**config.mk**
```make
export PLATFORM = ihp-sg13g2
export DESIGN_NAME = regfile_access_ctrl
export DESIGN_NICKNAME = d
export VERILOG_FILES = /design/src/rtl/regfile_access_ctrl_pkg.sv /design/src/rtl/regfile_access_ctrl_wb_arbiter.sv /design/src/rtl/regfile_access_ctrl.sv
export SDC_FILE = /design/constraint.sdc
export NUM_CORES = 1
export LEC_CHECK = 0
export BUFFER_PORTS_ARGS = -buffer_cell sg13g2_buf_2
export CAP_MARGIN = 20
export CORE_MARGIN = 22
export CORE_UTILIZATION = 44
export DETAILED_ROUTE_END_ITERATION = 10
export HOLD_SLACK_MARGIN = 0.15
export PLACE_DENSITY = 0.77
export SETUP_SLACK_MARGIN = 0.4
export SYNTH_ARGS = -nofsm -noshare
export SYNTH_HDL_FRONTEND = slang
export SYNTH_HIERARCHICAL = 1
export SYNTH_SLANG_ARGS = --single-unit
```
**constraint.sdc**
```tcl
create_clock -name clk -period 2.2 [get_ports clk]
set_input_delay 0.11 -clock clk [delete_from_list [all_inputs] [get_ports clk]]
set_output_delay 0.11 -clock clk [all_outputs]
set_load 0.1 [all_outputs]
```
**src/rtl/regfile_access_ctrl_pkg.sv**
```systemverilog
// Shared types and constants for the register-file access controller.
package regfile_ctrl_pkg;

    localparam int DATA_W = 16;
    localparam int NREGS  = 8;
    localparam int REG_W  = $clog2(NREGS);

    typedef enum logic [1:0] {
        IDLE   = 2'd0,
        READ_A = 2'd1,
        READ_B = 2'd2,
        DONE   = 2'd3
    } state_t;

    // One write-back source (or the arbitrated write port)
    typedef struct packed {
        logic              valid;
        logic [REG_W-1:0]  wreg;
        logic [DATA_W-1:0] data;
    } wb_port_t;

    // Single-bit mask for a register index
    function automatic logic [NREGS-1:0] reg_onehot(input logic [REG_W-1:0] r);
        return NREGS'(1) << r;
    endfunction

endpackage

```
**src/rtl/regfile_access_ctrl_wb_arbiter.sv**
```systemverilog
// Two-source round-robin arbiter for the register-file write port.
module wb_arbiter
    import regfile_ctrl_pkg::*;
(
    input  logic     clk,
    input  logic     rst_n,
    input  wb_port_t wb0,
    input  wb_port_t wb1,
    output logic     gnt0,
    output logic     gnt1,
    output wb_port_t wr
);
    logic ptr;   // 0: wb0 wins the next contended cycle
    logic both;

    assign both = wb0.valid && wb1.valid;

    // Grant: a lone requester always wins, contention goes by the pointer
    always_comb begin
        gnt0 = 1'b0;
        gnt1 = 1'b0;
        if (rst_n) begin
            if (both) begin
                gnt0 = !ptr;
                gnt1 = ptr;
            end else begin
                gnt0 = wb0.valid;
                gnt1 = wb1.valid;
            end
        end
    end

    // Mux the winner onto the write port; wr.valid is the write enable
    always_comb begin
        wr = '0;
        if (gnt0)      wr = wb0;
        else if (gnt1) wr = wb1;
    end

    // Pointer flips only when both sources competed
    always_ff @(posedge clk or negedge rst_n) begin
        if (!rst_n)    ptr <= 1'b0;
        else if (both) ptr <= !ptr;
    end

endmodule

```
**src/rtl/regfile_access_ctrl.sv**
```systemverilog
// Operand-fetch sequencer, busy scoreboard and write-port arbitration
// around a 1R/1W register file.
module regfile_access_ctrl
    import regfile_ctrl_pkg::*;
(
    input  logic              clk,
    input  logic              rst_n,
    input  logic              req_valid,
    output logic              req_ready,
    input  logic [REG_W-1:0]  req_rs1,
    input  logic [REG_W-1:0]  req_rs2,
    input  logic              req_need_rs2,
    input  logic [REG_W-1:0]  req_rd,
    input  logic              req_has_rd,
    output logic              op_valid,
    input  logic              op_ready,
    output logic [DATA_W-1:0] op_a,
    output logic [DATA_W-1:0] op_b,
    output logic [REG_W-1:0]  rf_read_reg_num,
    input  logic [DATA_W-1:0] rf_read_data,
    output logic              rf_write,
    output logic [REG_W-1:0]  rf_write_reg_num,
    output logic [DATA_W-1:0] rf_write_data,
    input  logic              wb0_valid,
    output logic              wb0_ready,
    input  logic [REG_W-1:0]  wb0_reg,
    input  logic [DATA_W-1:0] wb0_data,
    input  logic              wb1_valid,
    output logic              wb1_ready,
    input  logic [REG_W-1:0]  wb1_reg,
    input  logic [DATA_W-1:0] wb1_data,
    output logic [NREGS-1:0]  busy
);
    state_t            state;
    logic [REG_W-1:0]  rs1_q, rs2_q, rd_q;
    logic              need_rs2_q, has_rd_q;
    wb_port_t          wb0, wb1, wr;
    logic              fwd, rd_stall, waw, accept;
    logic [DATA_W-1:0] rd_data;
    logic [NREGS-1:0]  clr_vec, set_vec;

    assign wb0 = '{valid: wb0_valid, wreg: wb0_reg, data: wb0_data};
    assign wb1 = '{valid: wb1_valid, wreg: wb1_reg, data: wb1_data};

    wb_arbiter u_arb (
        .clk  (clk),
        .rst_n(rst_n),
        .wb0  (wb0),
        .wb1  (wb1),
        .gnt0 (wb0_ready),
        .gnt1 (wb1_ready),
        .wr   (wr)
    );

    assign rf_write         = wr.valid;
    assign rf_write_reg_num = wr.wreg;
    assign rf_write_data    = wr.data;

    // Read select follows the operand being fetched, 0 otherwise
    always_comb begin
        rf_read_reg_num = '0;
        case (state)
            READ_A:  rf_read_reg_num = rs1_q;
            READ_B:  rf_read_reg_num = rs2_q;
            default: rf_read_reg_num = '0;
        endcase
    end

    // A write landing on the read register this cycle both bypasses the
    // array (which only updates at the edge) and releases the stall.
    assign fwd      = rf_write && (rf_write_reg_num == rf_read_reg_num);
    assign rd_stall = busy[rf_read_reg_num] && !fwd;
    assign rd_data  = fwd ? rf_write_data : rf_read_data;

    // Hold off handing out a new rd while an older write to it is pending,
    // unless that older write retires this very cycle.
    assign waw = has_rd_q && busy[rd_q] && !(rf_write && (rf_write_reg_num == rd_q));

    assign req_ready = rst_n && (state == IDLE);
    assign op_valid  = rst_n && (state == DONE) && !waw;
    assign accept    = op_valid && op_ready;

    assign clr_vec = rf_write ? reg_onehot(rf_write_reg_num) : '0;
    assign set_vec = (accept && has_rd_q) ? reg_onehot(rd_q) : '0;

    // Scoreboard: retiring writes clear, issued ops set; set wins on a tie
    always_ff @(posedge clk or negedge rst_n) begin
        if (!rst_n) busy <= '0;
        else        busy <= (busy & ~clr_vec) | set_vec;
    end

    // Fetch sequencer: latch request, read rs1 then optionally rs2, present
    always_ff @(posedge clk or negedge rst_n) begin
        if (!rst_n) begin
            state      <= IDLE;
            rs1_q      <= '0;
            rs2_q      <= '0;
            rd_q       <= '0;
            need_rs2_q <= 1'b0;
            has_rd_q   <= 1'b0;
            op_a       <= '0;
            op_b       <= '0;
        end else begin
            case (state)
                IDLE: if (req_valid) begin
                    rs1_q      <= req_rs1;
                    rs2_q      <= req_rs2;
                    need_rs2_q <= req_need_rs2;
                    rd_q       <= req_rd;
                    has_rd_q   <= req_has_rd;
                    op_b       <= '0;
                    state      <= READ_A;
                end
                READ_A: if (!rd_stall) begin
                    op_a  <= rd_data;
                    state <= need_rs2_q ? READ_B : DONE;
                end
                READ_B: if (!rd_stall) begin
                    op_b  <= rd_data;
                    state <= DONE;
                end
                DONE: if (accept) state <= IDLE;
                default: state <= IDLE;
            endcase
        end
    end

endmodule

```
==> Word-level counts from Yosys, hierarchy flattened <==
Cells that the tools add are included.
{ "totals": {"inputBits": 71, "wordCells": 71, "reg_bits": 54, "output_inout_bits": 67} }
{ "classes": {"magnitude_cmp": 2, "n_eq_ne": 9, "shift": 2, "n_bitwise": 4, "reduce_logical": 21, "n_mux": 23} }
{ "ops": {"columns": ["operator", "count"], "rows": [
  ["$mux W16", 3],
  ["$mux W20", 2],
  ["$pmux W16 S2", 1],
  ["$mux W8", 2],
  ["$shl A1 B3 Y8 const A", 2],
  ["$logic_and A1 B1 Y1", 11],
  ["$and A8 B8 Y8", 1],
  ["$lt A3 B4 Y1 const B", 2],
  ["$mux W2", 4],
  ["$ne A2 B2 Y1 const B", 4],
  ["$not A8 Y8", 1],
  ["$or A8 B8 Y8", 1],
  ["$pmux W2 S4", 1],
  ["$mux W1", 7],
  ["$bmux W1 S3", 2],
  ["$eq A3 B3 Y1", 2],
  ["$pmux W3 S2", 1],
  ["$eq A2 B2 Y1 const B", 2],
  ["$logic_not A1 Y1", 4],
  ["$reduce_and A2 Y1", 2],
  ["$reduce_and A4 Y1", 1],
  ["$reduce_and A3 Y1", 1],
  ["$eq A2 B1 Y1 const B", 1],
  ["$logic_not A2 Y1", 1],
  ["other kinds (2)", 2]
]} }

==> Longest topological paths before layout <==
Gate-level depths: netlist of the first run.
{ "depth": {"word_depth": 15, "ltp_mapped": 16, "ltp_nobuf": 10} }

==> Hierarchy <==
The synthesis of the first run kept the hierarchy.
{ "by_module_without_submodules": {"columns": ["mod", "cells_per_inst", "instances", "area_per_inst_um2", "seq_area_each_um2"], "rows": [
  ["regfile_access_ctrl", 295, 1, 5292.2, 2596.4],
  ["wb_arbiter", 77, 1, 756.6, 49.0]
]} }

==> Worst setup path after synthesis of the first run <==
Ideal clock, no wire load.
{ "synth_timing": {"path_kind": "register to register", "from": "reg u_arb.ptr", "to": "reg busy[3]", "required_time_ns": 2.077, "slack_ns": -0.892, "path_stages_with_launch": 13, "period_less_slack_ns": 3.092, "path_buffers": 2, "t_arrival_ns": 2.968, "setup_time_ns": 0.123, "path_cell_list": "dfrbpq_1 -> nand2b_2 -> nand2_2 -> buf_8 -> o21ai_1 -> buf_4 -> xnor2_1 -> nand4_1 -> a21o_1 -> nand3_1 -> and2_1 -> nand3b_1 -> o21ai_1"} }
{ "synth_via": {"elab_chain_len": 14, "elab_cells_between_ends": 21, "classes_between": "eq/ne: 1; shift: 1; mux: 8; bitwise: 3; reduce/logical: 8"} }
{ "synth_lines": {"columns": ["element", "line", "source"], "rows": [
  ["from (decl)", "regfile_access_ctrl_wb_arbiter.sv:13", "logic ptr;"],
  ["from (signal assigned)", "regfile_access_ctrl_wb_arbiter.sv:43", "else if (both) ptr <= !ptr;"],
  ["$mux W1 or $logic_not A1 Y1 (tied branches)", "regfile_access_ctrl_wb_arbiter.sv:23, regfile_access_ctrl_wb_arbiter.sv:24", null],
  ["$mux W1, on equally long branches", "regfile_access_ctrl_wb_arbiter.sv:22, regfile_access_ctrl_wb_arbiter.sv:23", null],
  ["$mux W20 or $mux W1 (tied branches)", "regfile_access_ctrl_wb_arbiter.sv:37, regfile_access_ctrl_wb_arbiter.sv:22", null],
  ["$mux W20 (*)", "regfile_access_ctrl_wb_arbiter.sv:36", "if (gnt0) wr = wb0;"],
  ["named net rf_write_reg_num[0]", "regfile_access_ctrl.sv:22", "output logic [REG_W-1:0] rf_write_reg_num,"],
  ["$eq A3 B3 Y1 (*)", "regfile_access_ctrl.sv:77", "assign waw = has_rd_q && busy[rd_q] && !(rf_write && (rf_write_reg_num == rd_q));"],
  ["$logic_and A1 B1 Y1 (*)", "regfile_access_ctrl.sv:77", null],
  ["$logic_not A1 Y1 (*)", "regfile_access_ctrl.sv:77", null],
  ["$logic_and A1 B1 Y1 (*)", "regfile_access_ctrl.sv:77", null],
  ["$logic_not A1 Y1 (*)", "regfile_access_ctrl.sv:80", "assign op_valid = rst_n && (state == DONE) && !waw;"],
  ["$logic_and A1 B1 Y1 (*)", "regfile_access_ctrl.sv:80", null],
  ["named net op_valid", "regfile_access_ctrl.sv:15", "output logic op_valid,"],
  ["$logic_and A1 B1 Y1 (*)", "regfile_access_ctrl.sv:81", "assign accept = op_valid && op_ready;"],
  ["$logic_and A1 B1 Y1 (*)", "regfile_access_ctrl.sv:84", "assign set_vec = (accept && has_rd_q) ? reg_onehot(rd_q) : '0;"],
  ["$mux W8 (*)", "regfile_access_ctrl.sv:84", null],
  ["$or A8 B8 Y8 (*)", "regfile_access_ctrl.sv:89", "else busy <= (busy & ~clr_vec) | set_vec;"],
  ["to (signal assigned)", "regfile_access_ctrl.sv:89", null],
  ["to (decl)", "regfile_access_ctrl.sv:32", "output logic [NREGS-1:0] busy"]
]} }
The timed path passes the listed nets; every way through them passes the cells marked *.
A chain may end at the register's enable or synchronous reset.

==> Final worst setup path of the first run <==
{ "layout_timing": {"from": "reg u_arb.ptr", "to": "reg busy[5]"} }
{ "layout_via": {"elab_chain_len": 14, "elab_cells_between_ends": 21, "classes_between": "eq/ne: 1; shift: 1; mux: 8; bitwise: 3; reduce/logical: 8"} }
{ "layout_lines": {"columns": ["element", "line"], "rows": [
  ["$mux W1 or $logic_not A1 Y1 (tied branches)", "regfile_access_ctrl_wb_arbiter.sv:23, regfile_access_ctrl_wb_arbiter.sv:24"],
  ["$mux W1, on equally long branches", "regfile_access_ctrl_wb_arbiter.sv:22, regfile_access_ctrl_wb_arbiter.sv:23"],
  ["$mux W20 or $mux W1 (tied branches)", "regfile_access_ctrl_wb_arbiter.sv:37, regfile_access_ctrl_wb_arbiter.sv:22"],
  ["$mux W20 (*)", "regfile_access_ctrl_wb_arbiter.sv:36"],
  ["$eq A3 B3 Y1", "regfile_access_ctrl.sv:77"],
  ["$logic_and A1 B1 Y1", "regfile_access_ctrl.sv:77"],
  ["$logic_not A1 Y1", "regfile_access_ctrl.sv:77"],
  ["$logic_and A1 B1 Y1", "regfile_access_ctrl.sv:77"],
  ["$logic_not A1 Y1", "regfile_access_ctrl.sv:80"],
  ["$logic_and A1 B1 Y1", "regfile_access_ctrl.sv:80"],
  ["$logic_and A1 B1 Y1", "regfile_access_ctrl.sv:81"],
  ["$logic_and A1 B1 Y1", "regfile_access_ctrl.sv:84"],
  ["$mux W8", "regfile_access_ctrl.sv:84"],
  ["$or A8 B8 Y8 (*)", "regfile_access_ctrl.sv:89"]
]} }
Every way passes the cells marked *; elsewhere a longest branch is shown, timed or not.

==> results of run 1 <==
routing by layer:
| layer | vias up | track usage (%) | part of all wire (%) |
|---|---|---|---|
| Metal3 | 157 | 14.23 | 47 |
| Metal2 | 1607 | 20.31 | 47 |
| Metal5 | - | 0 | 0.20 |
| Metal1 | 1749 | - | - |
| Metal4 | 8 | 0.1232 | 5.1 |
stage by stage:
step / instance area [um2] / utilization [%] / setup slack, ns / instances / power, mW
after floorplan: 6118 / - / -0.8427 / 372 / 4.917
after global placement: 7250 / 54.59 / 0.1805 / 526 / 5.360
after detailed placement: 7250 / 54.59 / 0.08061 / 526 / 5.415
after CTS: 7717 / 58.10 / 0.3988 / 557 / 5.845
after global routing: 7982 / 60.10 / 0.3427 / 571 / 6.257
final: 7982 / 60.10 / 0.4470 / 571 / 6.010
cells by family (layout without fill, tap and decap cells):
family	Yosys count	count (layout)
xor+xnor	6	6
simple gates	126	126
compound gates	85	85
flops	54	54
mux	45	45
buf+inv	56	255
report_power, final:
group	total [mW]	internal [mW]	switching (mW)
clock network	0.371	0.154	0.216
registers	2.21	1.97	0.246
logic	3.42	1.10	2.33
total	6.01	3.22	2.79
state kept, by name (all words and copies together) (netlist names):
name and cells:
op_a 16, op_b 16, busy 8, rd_q 3, rs1_q 3, rs2_q 3, state 2, has_rd_q 1
need_rs2_q 1, u_arb/ptr 1
cells in the mapped netlist (2+ instances only):
library cell,number,area [um2]
o21ai_1,62,562.5
dfrbpq_1,54,2645
mux2_1,45,816.5
nand2_1,37,268.5
inv_1,27,147.0
nand4_1,23,250.4
nand3_1,22,199.6
a22oi_1,11,119.3
buf_1,11,79.83
buf_2,9,81.65
nand2b_1,9,81.65
nor2_1,9,65.32
and2_1,7,63.50
buf_8,6,141.5
a221oi_1,5,72.58
or2_1,5,45.36
xnor2_1,4,58.06
a21oi_1,3,27.22
nand3b_1,3,38.10
nor2b_1,3,27.22
a21o_1,2,25.40
and3_1,2,25.40
buf_4,2,29.03
nor2b_2,2,25.40
xor2_1,2,29.03
tightest hold or removal path, cell delays in order:
cell and delay (ns):
buf_2 0.06, mux2_1 0.12, nand3_1 0.05, o21ai_1 0.04
layout by cell type (no fill, tap or decap), types with 11 or more instances in the layout:
cell and instances:
nand3_1 22, a22oi_1 11, nand2_1 36, o21ai_1 62, inv_1 29, buf_2 142
dfrbpq_1 53, mux2_1 45, nand4_1 23, buf_1 45, dlygate4sd3_1 16, buf_4 14
path summary, 6_finish.rpt:
check / from / depth (start not counted) / end
min reg2reg: op_b[15]$_DFFE_PN0P_ / 2 / op_b[15]$_DFFE_PN0P_
max reg2reg: u_arb/ptr$_DFFE_PN0P_ / 11 / busy[5]$_DFF_PN0_
max in group asynchronous: rst_n / 7 / op_b[15]$_DFFE_PN0P_
max: u_arb/ptr$_DFFE_PN0P_ / 11 / busy[5]$_DFF_PN0_
min: rf_read_data[6] / 4 / op_b[6]$_DFFE_PN0P_
min in group asynchronous: rst_n / 2 / rd_q[0]$_DFFE_PN0P_
final cells by class:
| cell class | instances | area, um2 | area share (%) |
|---|---|---|---|
| flip-flops and latches | 54 | 2647 | 33.17 |
| clock inverters | 2 | 10.89 | 0.1364 |
| inverters | 27 | 147.0 | 1.841 |
| repair buffers | 217 | 2161 | 27.07 |
| multi-input cells | 262 | 2885 | 36.14 |
| clock buffers | 9 | 130.6 | 1.637 |
what timing repair did:
action,4_1_cts,5_1_grt
setup buffers,5,13
resized for setup,13,26
hold buffers,15,1
endpoints found under the setup margin,43,48
pin swaps,2,13
endpoints found under the hold margin,15,1
==> summary.txt, run 1 <==
grt ovf - 0
Synth Cell Area - 0.006049 mm2
Seq cells post-synth - 54
vias - 3521
min Tclk post-route - 1.753 ns
Post-layout nets - 642
post-route clock period utilization - 79.68%
peak supply drop - 14.97 mV
reg2reg setup slack - 0.45 ns
Simple-Gate Fraction of Synth Area - 18.84%
Critical Path Sink Type - flop
routability cong. - 0.6536
Worst path slowest cell - dfrbpq_2
Die X - 161.3 um
clk slew on worst S/H paths - 0.05 ns
PortBufs - 137
f_max - 570.4 MHz
critical path required time - 2.31 ns
WL Metal3 - 8.084 mm
Compound-Gate Fraction of Synth Area - 13.82%
Post-DP HPWL - 13.54 mm
CP peak stage delay - 0.21 ns
startpoint types - flop
largest family of logic cells by synthesized area - simple AND/OR/NAND/NOR gates
worst slew pin tran - 0.2326 ns
clock latency at the later pin of the worst-skew pair - 0.24 ns
post-synthesis xor/xnor area fraction - 1.440%
Syn Nets - 443
DRC - 0
vias per cell - 6.166
Syn Inst Count - 372
crit path kind - flop to flop
P_leak - 389.2 nW
Min Hold Slack - 0.1721 ns
crit-path max FO - 4
CTS tree - built
delay-heaviest family, CP - simple AND/OR/NAND/NOR gates
Synth Warn # - 4
Hold Vio Cnt, Final - 0
Seq/Total Area, Yosys - 43.73%
core area - 0.01328 mm2
Tightest Hold Check Type - primary input to flop
RSZ-0062 raised after global routing - true
Metal4 WL post-DR - 871 um
initial antenna violation count - 0
Layout area overhead - 31.94%
prevailing post-synth register cell - dfrbpq_1
routed len/inst - 29.91 um
# fillers - 704
pwr dens - 753.0 mW/mm2
critical path buffer and inverter count - 1
TritonRoute pass-1 iters - 4
CTS max path bufs - 2
die area - 0.02600 mm2
multiplexer share of the synthesized area - 13.50%
tap cells - 0
Root Buffer - buf_4
Mean Syn Cell Area - 16.26 um2
Num CTS Buffers - 9
diodes inserted - 0
CP arrival - 1.86 ns
largest net degree at the start of global routing - 9
max_cap viols - 0
Metal2 wire length - 8.088 mm
vias in the first global route - 3488
FP Rows - 30
gr usage total - 8.498%
max-slew violations - 0
global-route wire length before repair - 24.60 mm
Final TNS setup - 0 ns
CP cell instances - nand2b_2 -> nand2_2 -> o21ai_1 -> buf_2 -> xnor2_1 -> nand4_1 -> a21o_1 -> nand3_1 -> and2_1 -> nand3_1 -> o21ai_1
CTS Sinks - 54
DR iter-0 viols - 246
max-fanout violation count - 0
Die Y - 161.3 um
Worst slew margin - 90.72%
ANT nets after route - 0
status - complete, no violations
Cell variety after synth - 32
top-level I/O count - 138
htree depth - 3
Routed WL - 17.08 mm
Clock Skews - 0.009537 ns
Final Setup Violations - 0
share of cells above drive strength 1 - 30.47%
Initial Utilization - 45.55%
Note: power is estimated with default switching activity, not from simulation.
==> inputs of run 2 (changes only) <==
Clock period 2.2 ns to 1.7 ns, I/O delays scaled along.
==> run 2 against run 1 <==
Compared with the run above: the flow now finishes with violations (setup timing); hold slack got worse by 0.012 ns; combinational power rose by 44%; sequential power rose by 31%; via count rose by 9.7%; largest power group unchanged; flip-flop and latch count did not move; clock-buffer cell count did not move.
==> summary.txt, run 2 (synthesized netlist as in run 1, its figures left out) <==
status - finished with violations
failing checks - setup timing
Hold Vio Cnt, Final - 0 (unchanged)
clock latency at the later pin of the worst-skew pair - 0.24 ns (about the same)
global-route wire length before repair - 27.38 mm (+11%)
max_cap viols - 0 (unchanged)
crit path to - state[0]$_DFFE_PN0P_
Routed WL - 19.78 mm (+16%)
f_max - 586.8 MHz (+2.9%)
die area - 0.02600 mm2 (unchanged)
CP peak stage delay - 0.20 ns (about the same)
Most common cell on crit path - buf_2
Initial Utilization - 45.55% (unchanged)
min Tclk post-route - 1.704 ns (-0.04881 ns)
htree depth - 3 (unchanged)
diodes inserted - 0 (unchanged)
vias - 3862 (+9.7%)
vias in the first global route - 3601 (+3.2%)
CTS tree - built
initial antenna violation count - 0 (unchanged)
Worst slew margin - 90.75% (about the same)
gr usage total - 9.577% (+1.1 points)
ANT nets after route - 0 (unchanged)
Tightest Hold Check Type - primary input to flop
critical path required time - 1.82 ns (-0.49 ns)
Sequential cell area - 0.002647 mm2 (unchanged)
Final Setup Violations - 2 (+2)
RSZ-0062 raised after global routing - true
Post-layout nets - 698 (+8.7%)
largest net degree at the start of global routing - 9 (unchanged)
PortBufs - 137 (unchanged)
CP arrival - 1.82 ns (-0.04 ns)
CTS Sinks - 54 (unchanged)
crit path from - u_arb/ptr$_DFFE_PN0P_
Post-DP HPWL - 13.68 mm (+1.0%)
grt ovf - 0 (unchanged)
peak supply drop - 21.12 mV (+41%)
most common cell after layout, fill and taps aside - buf_2
Critical Path Sink Type - flop
worst slew pin tran - 0.2319 ns (-0.0007308 ns)
post-route clock period utilization - 100.2% (+21 points)
max-slew violations - 0 (unchanged)
biggest regs - op_a (16), op_b (16), busy (8)
crit-path max FO - 4 (unchanged)
# fillers - 605 (-14%)
vias per cell - 6.159 (-0.11%)
core area - 0.01328 mm2 (unchanged)
tap cells - 0 (unchanged)
clk slew on worst S/H paths - 0.05 ns (about the same)
Clock Skews - 0.01063 ns (+0.001096 ns)
DRC - 0 (unchanged)
CP cell instances - nand2b_2 -> nand2_2 -> o21ai_1 -> buf_2 -> buf_8 -> xnor2_1 -> nand4_1 -> a21o_1 -> nand3_1 -> buf_2 -> buf_1 -> a21oi_2 -> a22oi_1 -> nand2b_1
commonest cells after routing, fill and taps aside - 128 x buf_2, 72 x buf_1, 62 x o21ai_1
FP Rows - 30 (unchanged)
max-fanout violation count - 0 (unchanged)
Pwr Total - 8.293 mW (+38%)
Die X - 161.3 um (unchanged)
pwr dens - 910.0 mW/mm2 (+21%)
final core occ - 68.62% (+8.5 points)
CTS max path bufs - 2 (unchanged)
P_leak - 352.6 nW (-9.4%)
Layout area overhead - 50.66%
Die Y - 161.3 um (unchanged)
routed len/inst - 31.54 um (+5.5%)
worst r2r dst - state[0]$_DFFE_PN0P_
Multi-input gate area - 0.002896 mm2 (+0.38%)
final worst-path setup slack - -0.004195 ns (-0.4512 ns)
Worst path slowest cell - dfrbpq_2
TritonRoute pass-1 iters - 4 (unchanged)
FF-to-FF Start - u_arb/ptr$_DFFE_PN0P_
Worst Reg-to-Reg Cells - 14 (+3)
DR iter-0 viols - 273 (+11%)
routability cong. - 0.6617 (+1.2%)
Num CTS Buffers - 9 (unchanged)
Root Buffer - buf_4
startpoint types - flop
top-level I/O count - 138 (unchanged)
crit path kind - flop to flop
reg2reg setup slack - -0.004 ns (-0.45 ns)
share of cells above drive strength 1 - 30.94% (+0.47 points)
hold path startpoint - wb1_valid
[run 2: cell types whose count changed in the layout (fill, tap and decap cells not counted), moves of 3 or more]
cell           delta
buf_1            +27
buf_8            +21
buf_2            -14
dlygate4sd3_1    +12
buf_16            +7
buf_4             +3
[run 2: metal layers]
metal,vias to the layer above,wire (um),track usage (%)
Metal1,1862,-,-
Metal2,1795,10020,24.68
Metal3,203,8304,14.49
Metal4,2,1437,0.3697
Metal5,-,20,0
[run 2: critical path: cells and delay by family (launching register included)]
family / cells / cell delay [ns]
simple gates: 5 / 0.40
flops: 1 / 0.20
buf+inv: 4 / 0.45
compound gates: 4 / 0.44
xor+xnor: 1 / 0.08
[run 2: timing repair]
| action | CTS | global route |
|---|---|---|
| gates resized for setup | 64 | 29 |
| endpoints found under the setup margin | 56 | 63 |
| pin swaps | 35 | 13 |
| endpoints found under the hold margin | 34 | 0 |
| setup buffers | 33 | 18 |
| hold buffers | 28 | 0 |
[run 2: worst min path at each step]
stage,end,cells after the start
5_1_grt,op_a[0]$_DFFE_PN0P_,3
3_5_place_dp,rd_q[0]$_DFFE_PN0P_,2
3_3_place_gp,has_rd_q$_DFFE_PN0P_,2
2_1_floorplan,busy[0]$_DFF_PN0_,0
6_report,u_arb/ptr$_DFFE_PN0P_,4
4_1_cts,u_arb/ptr$_DFFE_PN0P_,4
[run 2: cell type report]
cell class / count / area share [%]
flip-flops and latches: 54 / 29.05
clock buffers: 9 / 1.433
repair buffers: 273 / 36.01
inverters: 27 / 1.613
multi-input cells: 262 / 31.77
clock inverters: 2 / 0.1195
[run 2: report_power, final]
| part | switching [mW] | internal [mW] |
|---|---|---|
| clock | 0.278 | 0.199 |
| sequential | 0.350 | 2.55 |
| combinational | 3.12 | 1.80 |
[run 2: per-stage QoR]
stage	setup TNS (ns)	std cells	area, um2	hold WS (ns)	setup slack [ns]
floorplan	-46.80	372	6118	0.1820	-1.342
global placement	-0.001530	537	7439	0.2777	-0.001530
detailed placement	-1.043	537	7439	0.2782	-0.05861
CTS	0	609	8722	0.1571	0.009802
global route	-3.529	627	9114	0.1632	-0.1320
finish	-0.006707	627	9114	0.1598	-0.004195
==> inputs of run 3 (changes only) <==
Settings changed: SETUP_SLACK_MARGIN 0.4 to 0.02.
==> run 3 against run 2 <==
Compared with the run above: the flow still finishes with violations (setup timing); critical path depth down 2; sequential share of layout area up 2.1 points; combinational power down 6.1%; sequential power about the same; non-clock buffer count down 27; wire length down 10%; setup slack worse by 0.0086 ns; global-route usage down 0.88 points; critical endpoint is now op_a[6]$_DFFE_PN0P_; maximum frequency down 0.50%.
==> summary.txt, run 3 (synthesized netlist as in run 1, its figures left out) <==
clk slew on worst S/H paths - 0.05 ns (about the same)
max-slew violations - 0 (unchanged)
RSZ-0062 raised after global routing - true
Design Area, Final - 0.008486 mm2 (-6.9%)
Worst slew margin - 90.59% (-0.16 points)
max-fanout violation count - 0 (unchanged)
Worst Reg-to-Reg Cells - 12 (-2)
final core occ - 63.89% (-4.7 points)
FP Rows - 30 (unchanged)
diodes inserted - 0 (unchanged)
PortBufs - 137 (unchanged)
pwr dens - 941.6 mW/mm2 (+3.5%)
tap cells - 0 (unchanged)
Hold Vio Cnt, Final - 0 (unchanged)
Final TNS setup - -0.04248 ns (-0.03577 ns)
CP peak stage delay - 0.21 ns (about the same)
die area - 0.02600 mm2 (unchanged)
CTS Sinks - 54 (unchanged)
max_cap viols - 0 (unchanged)
DR iter-0 viols - 283 (+3.7%)
peak supply drop - 14.61 mV (-31%)
crit-path max FO - 5 (+1)
CTS max path bufs - 2 (unchanged)
status - finished with violations
startpoint types - flop
final worst-path setup slack - -0.01278 ns (-0.008580 ns)
biggest regs - op_a (16), op_b (16), busy (8)
worst r2r dst - op_a[6]$_DFFE_PN0P_
core area - 0.01328 mm2 (unchanged)
min Tclk post-route - 1.713 ns (+0.008580 ns)
CTS tree - built
Worst path slowest cell - dfrbpq_2
reg2reg setup slack - -0.01 ns (about the same)
largest net degree at the start of global routing - 9 (unchanged)
Root Buffer - buf_4
Routed WL - 17.71 mm (-10%)
global-route wire length before repair - 25.14 mm (-8.2%)
grt ovf - 0 (unchanged)
crit path kind - flop to flop
gr usage total - 8.697% (-0.88 points)
Final Setup Violations - 8 (+6)
Layout area overhead - 40.28%
vias per cell - 6.047 (-1.8%)
Critical Path Sink Type - flop
f_max - 583.8 MHz (-0.50%)
vias in the first global route - 3475 (-3.5%)
Die X - 161.3 um (unchanged)
worst slew pin tran - 0.2360 ns (+0.004098 ns)
post-route clock period utilization - 100.8% (+0.50 points)
share of cells above drive strength 1 - 29.83% (-1.1 points)
P_leak - 370.4 nW (+5.1%)
Tightest Hold Check Type - primary input to flop
FF-to-FF Start - u_arb/ptr$_DFFE_PN0P_
routability cong. - 0.6417 (-3.0%)
crit path to - op_a[6]$_DFFE_PN0P_
critical path required time - 1.82 ns (about the same)
failing checks - setup timing
initial antenna violation count - 0 (unchanged)
Placed Area - 0.007588 mm2 (+2.0%)
pre-CTS WS - -0.07726 ns (-0.01865 ns)
CP cell instances - nand2b_2 -> nand2_2 -> o21ai_1 -> buf_2 -> xor2_1 -> a221oi_1 -> a21oi_1 -> o21ai_1 -> buf_4 -> buf_8 -> mux2_1 -> mux2_1
Num CTS Buffers - 9 (unchanged)
Die Y - 161.3 um (unchanged)
clock latency at the later pin of the worst-skew pair - 0.24 ns (about the same)
Post-DP HPWL - 14.17 mm (+3.6%)
htree depth - 3 (unchanged)
DP Cell Count - 546 (+1.7%)
most common cell after layout, fill and taps aside - buf_2
commonest cells after routing, fill and taps aside - 140 x buf_2, 62 x o21ai_1, 57 x buf_1
Initial Utilization - 45.55% (unchanged)
top-level I/O count - 138 (unchanged)
Pwr Total - 7.991 mW (-3.6%)
ANT nets after route - 0 (unchanged)
Clock Skews - 0.005500 ns (-0.005133 ns)
routed len/inst - 29.52 um (-6.4%)
Non-Filler Instances - 600 (-4.3%)
vias - 3628 (-6.1%)
DRC - 0 (unchanged)
CP arrival - 1.84 ns (+0.02 ns)
Post-layout nets - 671 (-3.9%)
crit path from - u_arb/ptr$_DFFE_PN0P_
Min Hold Slack - 0.1612 ns (+0.001349 ns)
TritonRoute pass-1 iters - 4 (unchanged)
[run 3: timing repair]
item                                    CTS  global route
setup buffers                             3            12
hold endpoints to repair                 28             6
endpoints found under the setup margin   36            50
pin swaps                                 3            21
gates resized for setup                  11            21
hold buffers                             24             4
[run 3: final cells by class]
cell class | instances | area (um2)
fill | 664 | 4795
multi-input combinational | 262 | 2885
timing repair buffer | 246 | 2665
sequential | 54 | 2647
inverter | 27 | 147.0
clock buffer | 9 | 130.6
clock inverter | 2 | 10.89
[run 3: critical path, delay by kind of cell (launching register included)]
family,cells,cell delay (ns)
AO/OA/AOI/OAI,4,0.51
XOR/XNOR,1,0.06
buffers and inverters,3,0.35
flip-flops,1,0.21
multiplexers,2,0.29
AND/OR/NAND/NOR,2,0.17
[run 3: how the worst min path moves through the flow]
stage	startpoint	to	slack, ns	depth (start not counted)
after floorplan	rst_n	busy[0]$_DFF_PN0_	0.18	0
after global placement	req_rs1[1]	rs1_q[1]$_DFFE_PN0P_	0.28	2
after detailed placement	req_rd[0]	rd_q[0]$_DFFE_PN0P_	0.28	2
after CTS	rf_read_data[3]	op_a[3]$_DFFE_PN0P_	0.15	3
after global routing	rf_read_data[14]	op_a[14]$_DFFE_PN0P_	0.15	3
final	rf_read_data[14]	op_a[14]$_DFFE_PN0P_	0.16	3
[run 3: routing by layer]
metal,GRT usage [%],wire length (um),vias up
Metal1,-,-,1812
Metal2,21.37,8770,1655
Metal3,14.11,8012,159
Metal4,0.1408,926,2
Metal5,0,2,-
[run 3: report_power, final]
| group | switching, mW | internal (mW) |
|---|---|---|
| Clock | 0.270 | 0.199 |
| Combinational | 3.02 | 1.60 |
| Sequential | 0.355 | 2.55 |
| Total | 3.64 | 4.35 |
